File: src/rtl/fetch_pkg.sv
// ----------------------------------------------------------------------------
// fetch_pkg
// Shared types and constants for the instruction prefetch queue.
//   XLEN          : address / instruction word width
//   INST_ID_W     : width of the running instruction id
//   fetch_entry_t : one buffered fetch result {addr, inst}
//   next_seq_pc   : sequential successor of a fetch address (wraps mod 2^32)
// ----------------------------------------------------------------------------
package fetch_pkg;

    localparam int XLEN      = 32;
    localparam int INST_ID_W = 64;

    typedef struct packed {
        logic [XLEN-1:0] addr;
        logic [XLEN-1:0] inst;
    } fetch_entry_t;

    function automatic logic [XLEN-1:0] next_seq_pc(input logic [XLEN-1:0] pc);
        return pc + XLEN'(4);
    endfunction

endpackage

File: src/rtl/fetch_fifo_mem.sv
// ----------------------------------------------------------------------------
// fetch_fifo_mem
// DEPTH-entry storage for returned fetch results. Synchronous write port,
// asynchronous read at the read pointer. Entry 0 is cleared on reset so the
// head entry reads as all-zero straight after reset.
// Ports:
//   clk        : clock
//   i_srst     : synchronous active-high reset (clears entry 0 only)
//   i_wr_en    : write strobe
//   i_wr_ptr   : write index
//   i_wr_data  : entry to write
//   i_rd_ptr   : read index
//   o_rd_data  : entry at i_rd_ptr (combinational)
// ----------------------------------------------------------------------------
module fetch_fifo_mem
    import fetch_pkg::*;
#(
    parameter int DEPTH = 16,
    parameter int PTR_W = $clog2(DEPTH)
) (
    input  logic             clk,
    input  logic             i_srst,
    input  logic             i_wr_en,
    input  logic [PTR_W-1:0] i_wr_ptr,
    input  fetch_entry_t     i_wr_data,
    input  logic [PTR_W-1:0] i_rd_ptr,
    output fetch_entry_t     o_rd_data
);

    fetch_entry_t w_entries [DEPTH];

    // Each entry is its own register so that only entry 0 carries a reset.
    generate
        for (genvar gi = 0; gi < DEPTH; gi++) begin : g_entry
            fetch_entry_t r_entry;

            always_ff @(posedge clk) begin
                if (i_srst && (gi == 0)) begin
                    r_entry <= '0;
                end else if (i_wr_en && (i_wr_ptr == PTR_W'(gi))) begin
                    r_entry <= i_wr_data;
                end
            end

            assign w_entries[gi] = r_entry;
        end
    endgenerate

    assign o_rd_data = w_entries[i_rd_ptr];

endmodule

File: src/rtl/inst_prefetch_queue.sv
// ----------------------------------------------------------------------------
// inst_prefetch_queue
// Instruction prefetch queue between the instruction memory port and the
// fetch/decode stage. Issues sequential (+4) fetches, up to MAX_OUTSTANDING in
// flight, and buffers the results in a DEPTH-entry FIFO. A request is only
// issued when a FIFO slot is reserved for it, so responses never stall.
// A redirect flushes the FIFO in one cycle and bumps the epoch; in-flight
// responses carrying an old epoch are dropped on arrival.
// Ports:
//   clk, reset                          : clock, synchronous active-high reset
//   redir_valid, redir_addr             : backend redirect and new fetch PC
//   out_valid, out_ready                : head handshake towards decode
//   out_addr, out_inst, out_inst_id     : head PC, instruction word, id
//   mem_req_valid, mem_req_ready        : fetch request handshake
//   mem_req_addr, mem_req_epoch         : fetch address and epoch tag
//   mem_resp_valid                      : in-order response strobe
//   mem_resp_addr, mem_resp_inst        : echoed address, instruction word
//   mem_resp_epoch                      : echoed epoch tag
// ----------------------------------------------------------------------------
module inst_prefetch_queue
    import fetch_pkg::*;
#(
    parameter int          DEPTH           = 16,
    parameter int          MAX_OUTSTANDING = 4,
    parameter int          EPOCH_W         = 3,
    parameter logic [31:0] RESET_PC        = 32'h0
) (
    input  logic                 clk,
    input  logic                 reset,

    input  logic                 redir_valid,
    input  logic [31:0]          redir_addr,

    output logic                 out_valid,
    input  logic                 out_ready,
    output logic [31:0]          out_addr,
    output logic [31:0]          out_inst,
    output logic [63:0]          out_inst_id,

    output logic                 mem_req_valid,
    input  logic                 mem_req_ready,
    output logic [31:0]          mem_req_addr,
    output logic [EPOCH_W-1:0]   mem_req_epoch,

    input  logic                 mem_resp_valid,
    input  logic [31:0]          mem_resp_addr,
    input  logic [31:0]          mem_resp_inst,
    input  logic [EPOCH_W-1:0]   mem_resp_epoch
);

    localparam int PTR_W = $clog2(DEPTH);
    localparam int CNT_W = PTR_W + 1;
    localparam int OST_W = $clog2(MAX_OUTSTANDING + 1);

    // ------------------------------------------------------------------
    // Parameter sanity
    // ------------------------------------------------------------------
    generate
        if ((DEPTH < 2) || ((DEPTH & (DEPTH - 1)) != 0)) begin : g_bad_depth
            $error("inst_prefetch_queue: DEPTH must be a power of two >= 2");
        end
        if ((MAX_OUTSTANDING < 1) || (MAX_OUTSTANDING > DEPTH)) begin : g_bad_ost
            $error("inst_prefetch_queue: MAX_OUTSTANDING must be in 1..DEPTH");
        end
        // With fewer epochs than in-flight requests, a stale response could
        // alias the current epoch after wrap-around.
        if ((1 << EPOCH_W) <= MAX_OUTSTANDING) begin : g_bad_epoch
            $error("inst_prefetch_queue: 2**EPOCH_W must exceed MAX_OUTSTANDING");
        end
    endgenerate

    // ------------------------------------------------------------------
    // State
    // ------------------------------------------------------------------
    logic [31:0]          r_pc;
    logic [EPOCH_W-1:0]   r_epoch;
    logic [CNT_W-1:0]     r_count;
    logic [OST_W-1:0]     r_outstanding;
    logic [PTR_W-1:0]     r_head;
    logic [PTR_W-1:0]     r_tail;
    logic [63:0]          r_inst_id;

    logic [31:0]          w_pc_next;
    logic [EPOCH_W-1:0]   w_epoch_next;
    logic [CNT_W-1:0]     w_count_next;
    logic [OST_W-1:0]     w_outstanding_next;
    logic [PTR_W-1:0]     w_head_next;
    logic [PTR_W-1:0]     w_tail_next;
    logic [63:0]          w_inst_id_next;

    // ------------------------------------------------------------------
    // Issue: credits cover both buffered entries and requests in flight.
    // A redirect frees every buffered entry this cycle, so those credits
    // are already available to the redirected request.
    // ------------------------------------------------------------------
    logic [CNT_W-1:0]     w_count_eff;
    logic [31:0]          w_credit_used;
    logic                 w_req_fire;
    logic [EPOCH_W-1:0]   w_epoch_inc;

    assign w_count_eff   = redir_valid ? '0 : r_count;
    assign w_credit_used = 32'(w_count_eff) + 32'(r_outstanding);
    assign w_epoch_inc   = r_epoch + EPOCH_W'(1);

    assign mem_req_valid = !reset
                           && (w_credit_used < 32'(DEPTH))
                           && (32'(r_outstanding) < 32'(MAX_OUTSTANDING));
    assign mem_req_addr  = redir_valid ? redir_addr : r_pc;
    assign mem_req_epoch = redir_valid ? w_epoch_inc : r_epoch;
    assign w_req_fire    = mem_req_valid && mem_req_ready;

    // ------------------------------------------------------------------
    // Response and output handshakes
    // ------------------------------------------------------------------
    logic                 w_resp_keep;
    logic                 w_wr_en;
    logic                 w_accept;
    fetch_entry_t         w_wr_data;
    fetch_entry_t         w_head_entry;

    assign w_resp_keep    = mem_resp_valid && (mem_resp_epoch == r_epoch) && !redir_valid;
    assign w_wr_en        = w_resp_keep && !reset;
    assign w_wr_data.addr = mem_resp_addr;
    assign w_wr_data.inst = mem_resp_inst;

    assign out_valid   = (r_count != '0) && !redir_valid;
    assign w_accept    = out_valid && out_ready;
    assign out_addr    = w_head_entry.addr;
    assign out_inst    = w_head_entry.inst;
    assign out_inst_id = r_inst_id;

    fetch_fifo_mem #(
        .DEPTH (DEPTH),
        .PTR_W (PTR_W)
    ) u_fifo_mem (
        .clk       (clk),
        .i_srst    (reset),
        .i_wr_en   (w_wr_en),
        .i_wr_ptr  (r_tail),
        .i_wr_data (w_wr_data),
        .i_rd_ptr  (r_head),
        .o_rd_data (w_head_entry)
    );

    // ------------------------------------------------------------------
    // Next-state
    // ------------------------------------------------------------------
    always_comb begin
        w_pc_next          = r_pc;
        w_epoch_next       = r_epoch;
        w_count_next       = r_count;
        w_outstanding_next = r_outstanding
                             + OST_W'(w_req_fire)
                             - OST_W'(mem_resp_valid);
        w_head_next        = r_head;
        w_tail_next        = r_tail + PTR_W'(w_resp_keep);
        w_inst_id_next     = r_inst_id;

        // mem_req_addr already selects redir_addr during a redirect, so a
        // fire always continues from the address that just went out.
        if (w_req_fire) begin
            w_pc_next = next_seq_pc(mem_req_addr);
        end else if (redir_valid) begin
            w_pc_next = redir_addr;
        end

        if (redir_valid) begin
            // Everything buffered is dropped by snapping head to tail; no
            // write or accept can happen in a redirect cycle.
            w_head_next    = r_tail;
            w_count_next   = '0;
            w_epoch_next   = w_epoch_inc;
            w_inst_id_next = r_inst_id + 64'd1;
        end else begin
            w_count_next = r_count + CNT_W'(w_resp_keep) - CNT_W'(w_accept);
            w_head_next  = r_head + PTR_W'(w_accept);
            if (w_accept) begin
                w_inst_id_next = r_inst_id + 64'd1;
            end
        end
    end

    always_ff @(posedge clk) begin
        if (reset) begin
            r_pc          <= RESET_PC;
            r_epoch       <= '0;
            r_count       <= '0;
            r_outstanding <= '0;
            r_head        <= '0;
            r_tail        <= '0;
            r_inst_id     <= '0;
        end else begin
            r_pc          <= w_pc_next;
            r_epoch       <= w_epoch_next;
            r_count       <= w_count_next;
            r_outstanding <= w_outstanding_next;
            r_head        <= w_head_next;
            r_tail        <= w_tail_next;
            r_inst_id     <= w_inst_id_next;
        end
    end

    // The credit scheme must make a write into a full FIFO impossible.
    always_ff @(posedge clk) begin
        if (!reset) begin
            assert (!(w_wr_en && (r_count == CNT_W'(DEPTH))))
                else $error("inst_prefetch_queue: write with FIFO full");
        end
    end

endmodule

File: config.mk
export PLATFORM = asap7
export DESIGN_NAME = inst_prefetch_queue
export DESIGN_NICKNAME = d
export VERILOG_FILES = /design/src/rtl/fetch_pkg.sv /design/src/rtl/fetch_fifo_mem.sv /design/src/rtl/inst_prefetch_queue.sv
export SDC_FILE = /design/constraint.sdc
export NUM_CORES = 1
export LEC_CHECK = 0
export ABC_CLOCK_PERIOD_IN_PS = 640
export BUFFER_PORTS_ARGS = -buffer_cell BUFx2_ASAP7_75t_R
export CELL_PAD_IN_SITES_DETAIL_PLACEMENT = 1
export CELL_PAD_IN_SITES_GLOBAL_PLACEMENT = 2
export CORE_MARGIN = 3
export CORE_UTILIZATION = 45
export CORNER = TC
export CTS_CLUSTER_SIZE = 24
export DETAILED_ROUTE_END_ITERATION = 6
export HOLD_SLACK_MARGIN = 15.0
export MAX_ROUTING_LAYER = M5
export PLACE_DENSITY_LB_ADDON = 0.1
export SLEW_MARGIN = 25
export SYNTH_ARGS = -nofsm -noshare
export SYNTH_HDL_FRONTEND = slang
export SYNTH_SLANG_ARGS = --single-unit
File: constraint.sdc
# times in ps, capacitances in fF
create_clock -name clk -period 640 [get_ports clk]
set_input_delay 64 -clock clk [delete_from_list [all_inputs] [get_ports clk]]
set_output_delay 64 -clock clk [all_outputs]
set_load 3 [all_outputs]
==> results.toml <==
[cells_and_area]
drive_above_1_share_pct = 37.64
final_area_sq_um = 844.8
diodes = 0
synthToLayoutAreaGrowth_pct = 5.328
fin_nets = 6539

[global_route]
grt_overflow = 0
grt_pass1_vias = 50180
grt_pass1_wl_um = 29740
grt_max_degree = 112
grt_usage_pct = 13.07

[clock_network]
clk_latency_ps = 108
cts_root_buf = "BUFx8"
cts.htree.levels = 3
post-cts-setup-buffers = 0
clock_path_buffers = 3
cts.clk_slew.worst_paths_ps = 17
clock_sinks = 1139
cts-buffers-inserted = 68
tritoncts = "built"

[route]
drt-total-wl_um = 20140
ant_nets = 0
wl_per_cell_um = 2.932
first_iter_violations = 988
vias = 54980
drc = 0
viasPerCell = 8.005
dr.pass1.iters = 4

[synthesis]
synth_ff_type = "DFFHQNx1"
avgSynthCellArea_sq_um = 0.1269
yosysSeqAreaShare_pct = 41.41
synthCells = 6319
synth_warnings = 1
synth_cell_type_count = 35
async_flop_share_pct = 0
syn-cell-area_sq_um = 802.0
synth_nets = 6426
synth-seq-cells = 1139

[sta]
maxSlewViolCount = 0
fmaxAchievable_mhz = 1668
finClkSkew_ps = 11.18
finalSetupViolations = 0
tns_ps = 0
period_share_pct = 93.69
hold_viol_final = 0
period_minus_slack_ps = 599.6
max_slew.worst_pin.slew_ps = 248.6
max_slew_margin_pct = 22.32
rsz0062_at_grt = "false"

[floorplan]
initial_core_util_pct = 45.44
num_io_pins = 270
fp.dieW_um = 48.22
die-area_sq_mm = 0.002325
fp-row-count = 155
core_area_sq_mm = 0.001765
die_height_um = 48.22

[setup_path]
crit_fanout = 75
cp-start-kind = "register"
crit_type = "register to output port"
required_ps = 576
worstPathArrival_ps = 536
crit_path_end_kind = "output port"

[outcome]
outcome = "finished clean"

[power_and_ir_drop]
leakagePower_nw = 934.6
power_density_mw_per_mm2 = 4762
peakVddDrop_uv = 2294

[placement]
dp_hpwl_um = 11830
gp_congestion = 0.5889
dpl-instance-area_sq_um = 800.1
io_buffers = 269

[flow_run]
maxCapViolations = 0

[worst_hold_path]
hold_path_class = "input pin to register"
==> cells by family (layout without fill, tap and decap cells) <==
| family | after synthesis | in the layout | synth area share, % |
|---|---|---|---|
| xor gates and xnor gates | 84 | 84 | 1.698 |
| adders and majority gates | 2 | 2 | 0.05090 |
| DFF | 1139 | 1139 | 41.41 |
| buffers and inverters | 1102 | 1263 | 8.995 |
| AOI/OAI and AO/OA | 1911 | 1911 | 24.83 |
| and+or+nand+nor | 2081 | 2081 | 23.01 |
==> per-stage QoR <==
step | setup WS [ps] | total power, W | cells | utilization (%) | hold WS [ps]
6_report | 40.41 | 0.004023 | 6868 | 47.86 | 26.76
3_5_place_dp | 153.0 | 0.002448 | 6532 | 45.33 | 64.91
5_1_grt | 8.228 | 0.004114 | 6868 | 47.86 | 16.96
3_3_place_gp | 155.8 | 0.002447 | 6531 | 45.31 | 64.86
2_1_floorplan | 251.0 | 0.002397 | 6319 | - | 63.20
4_1_cts | 33.59 | 0.004049 | 6862 | 47.75 | 15.05
==> cell usage in the layout (no fill, tap or decap), types with 10 or more instances in the layout <==
| master | n |
|---|---|
| OAI21x1 | 81 |
| NOR2x1 | 122 |
| NAND2x1 | 1371 |
| OR5x1 | 19 |
| OR3x1 | 185 |
| BUFx10 | 19 |
| OR4x1 | 53 |
| DFFHQNx1 | 1135 |
| BUFx6f | 50 |
| BUFx2 | 491 |
| XOR2x2 | 14 |
| OR2x2 | 87 |
| OA21x2 | 933 |
| BUFx16f | 66 |
| BUFx4f | 16 |
| XNOR2x1 | 10 |
| AND3x1 | 135 |
| XNOR2x2 | 60 |
| OA211x2 | 519 |
| INVx1 | 527 |
| INVx3 | 10 |
| BUFx3 | 66 |
| AO21x1 | 363 |
| AND2x2 | 79 |
==> layout make-up <==
type | instances | area, sq um
Fill cell | 11500 | 920.2
Multi-Input combinational cell | 4078 | 397.7
Clock inverter | 9 | 0.6561
Sequential cell | 1139 | 332.2
Timing Repair Buffer | 613 | 52.75
Tap cell | 388 | 11.31
Inverter | 532 | 23.44
Clock buffer | 109 | 26.61
==> power by group <==
part	total, W	internal [W]	switching (W)	leakage (nW)
combinational	0.000239	0.000114	0.000124	649
clock	0.00162	0.000859	0.000762	41.3
sequential	0.00216	0.00214	0.0000199	244
total	0.00402	0.00312	0.000906	935
==> flip-flops by register name (all words and copies together) (netlist names) <==
signal / cells
out_inst_id: 64
r_count: 5
r_epoch: 3
r_head: 4
r_outstanding: 3
r_pc: 32
r_tail: 4
u_fifo_mem.g_entry.r_entry: 1024
==> worst max-delay path: stages, from the launching register on <==
cell and delay [ps]:
DFFHQNx3 84, INVx4 45, BUFx6f 56, OA211x2 75, OR3x1 30, AND3x1 20, AO21x1 30, BUFx2 29
==> routing by layer <==
layer	GRT usage (%)	wire length, um	vias to the layer above
M5	1.546	391	0
M2	24.74	8845	31640
M1	-	-	21090
M4	2.516	1508	285
M6	-	0	0
M7	-	0	-
M3	19.99	9395	1962
==> cells in the mapped netlist, drive strengths merged, types with 14 or more instances <==
library cell / instances / share of area (%)
OR4: 53 / 0.67
NAND2: 1371 / 15
XNOR2: 70 / 1.4
XOR2: 14 / 0.28
OR3: 189 / 2.1
OR2: 87 / 0.95
AND3: 135 / 1.5
INV: 532 / 2.9
DFFHQN: 1139 / 41
AND2: 79 / 0.86
OA211: 519 / 7.5
BUF: 570 / 6.1
OAI21: 81 / 1.2
OA21: 933 / 12
OR5: 19 / 0.28
NOR2: 122 / 1.3
AO21: 363 / 4.0
==> repair_timing <==
item                                    4_1_cts  5_1_grt
gates resized for setup                       0        0
endpoints found under the hold margin      1064        0
endpoints found under the setup margin        0        0
hold buffers                                212        0
==> path summary, 6_finish.rpt <==
| kind | from | end | slack [ps] | cells after the start |
|---|---|---|---|---|
| max | r_head[1] | out_inst[14] | 40 | 7 |
| min | mem_resp_inst[19] | u_fifo_mem.g_entry[12].r_entry[19] | 27 | 3 |
| max reg2reg | r_epoch[0] | u_fifo_mem.g_entry[15].r_entry[53] | 153 | 7 |
| min reg2reg | u_fifo_mem.g_entry[6].r_entry[52] | u_fifo_mem.g_entry[6].r_entry[52] | 65 | 2 |
(Power assumes the default switching activity.)
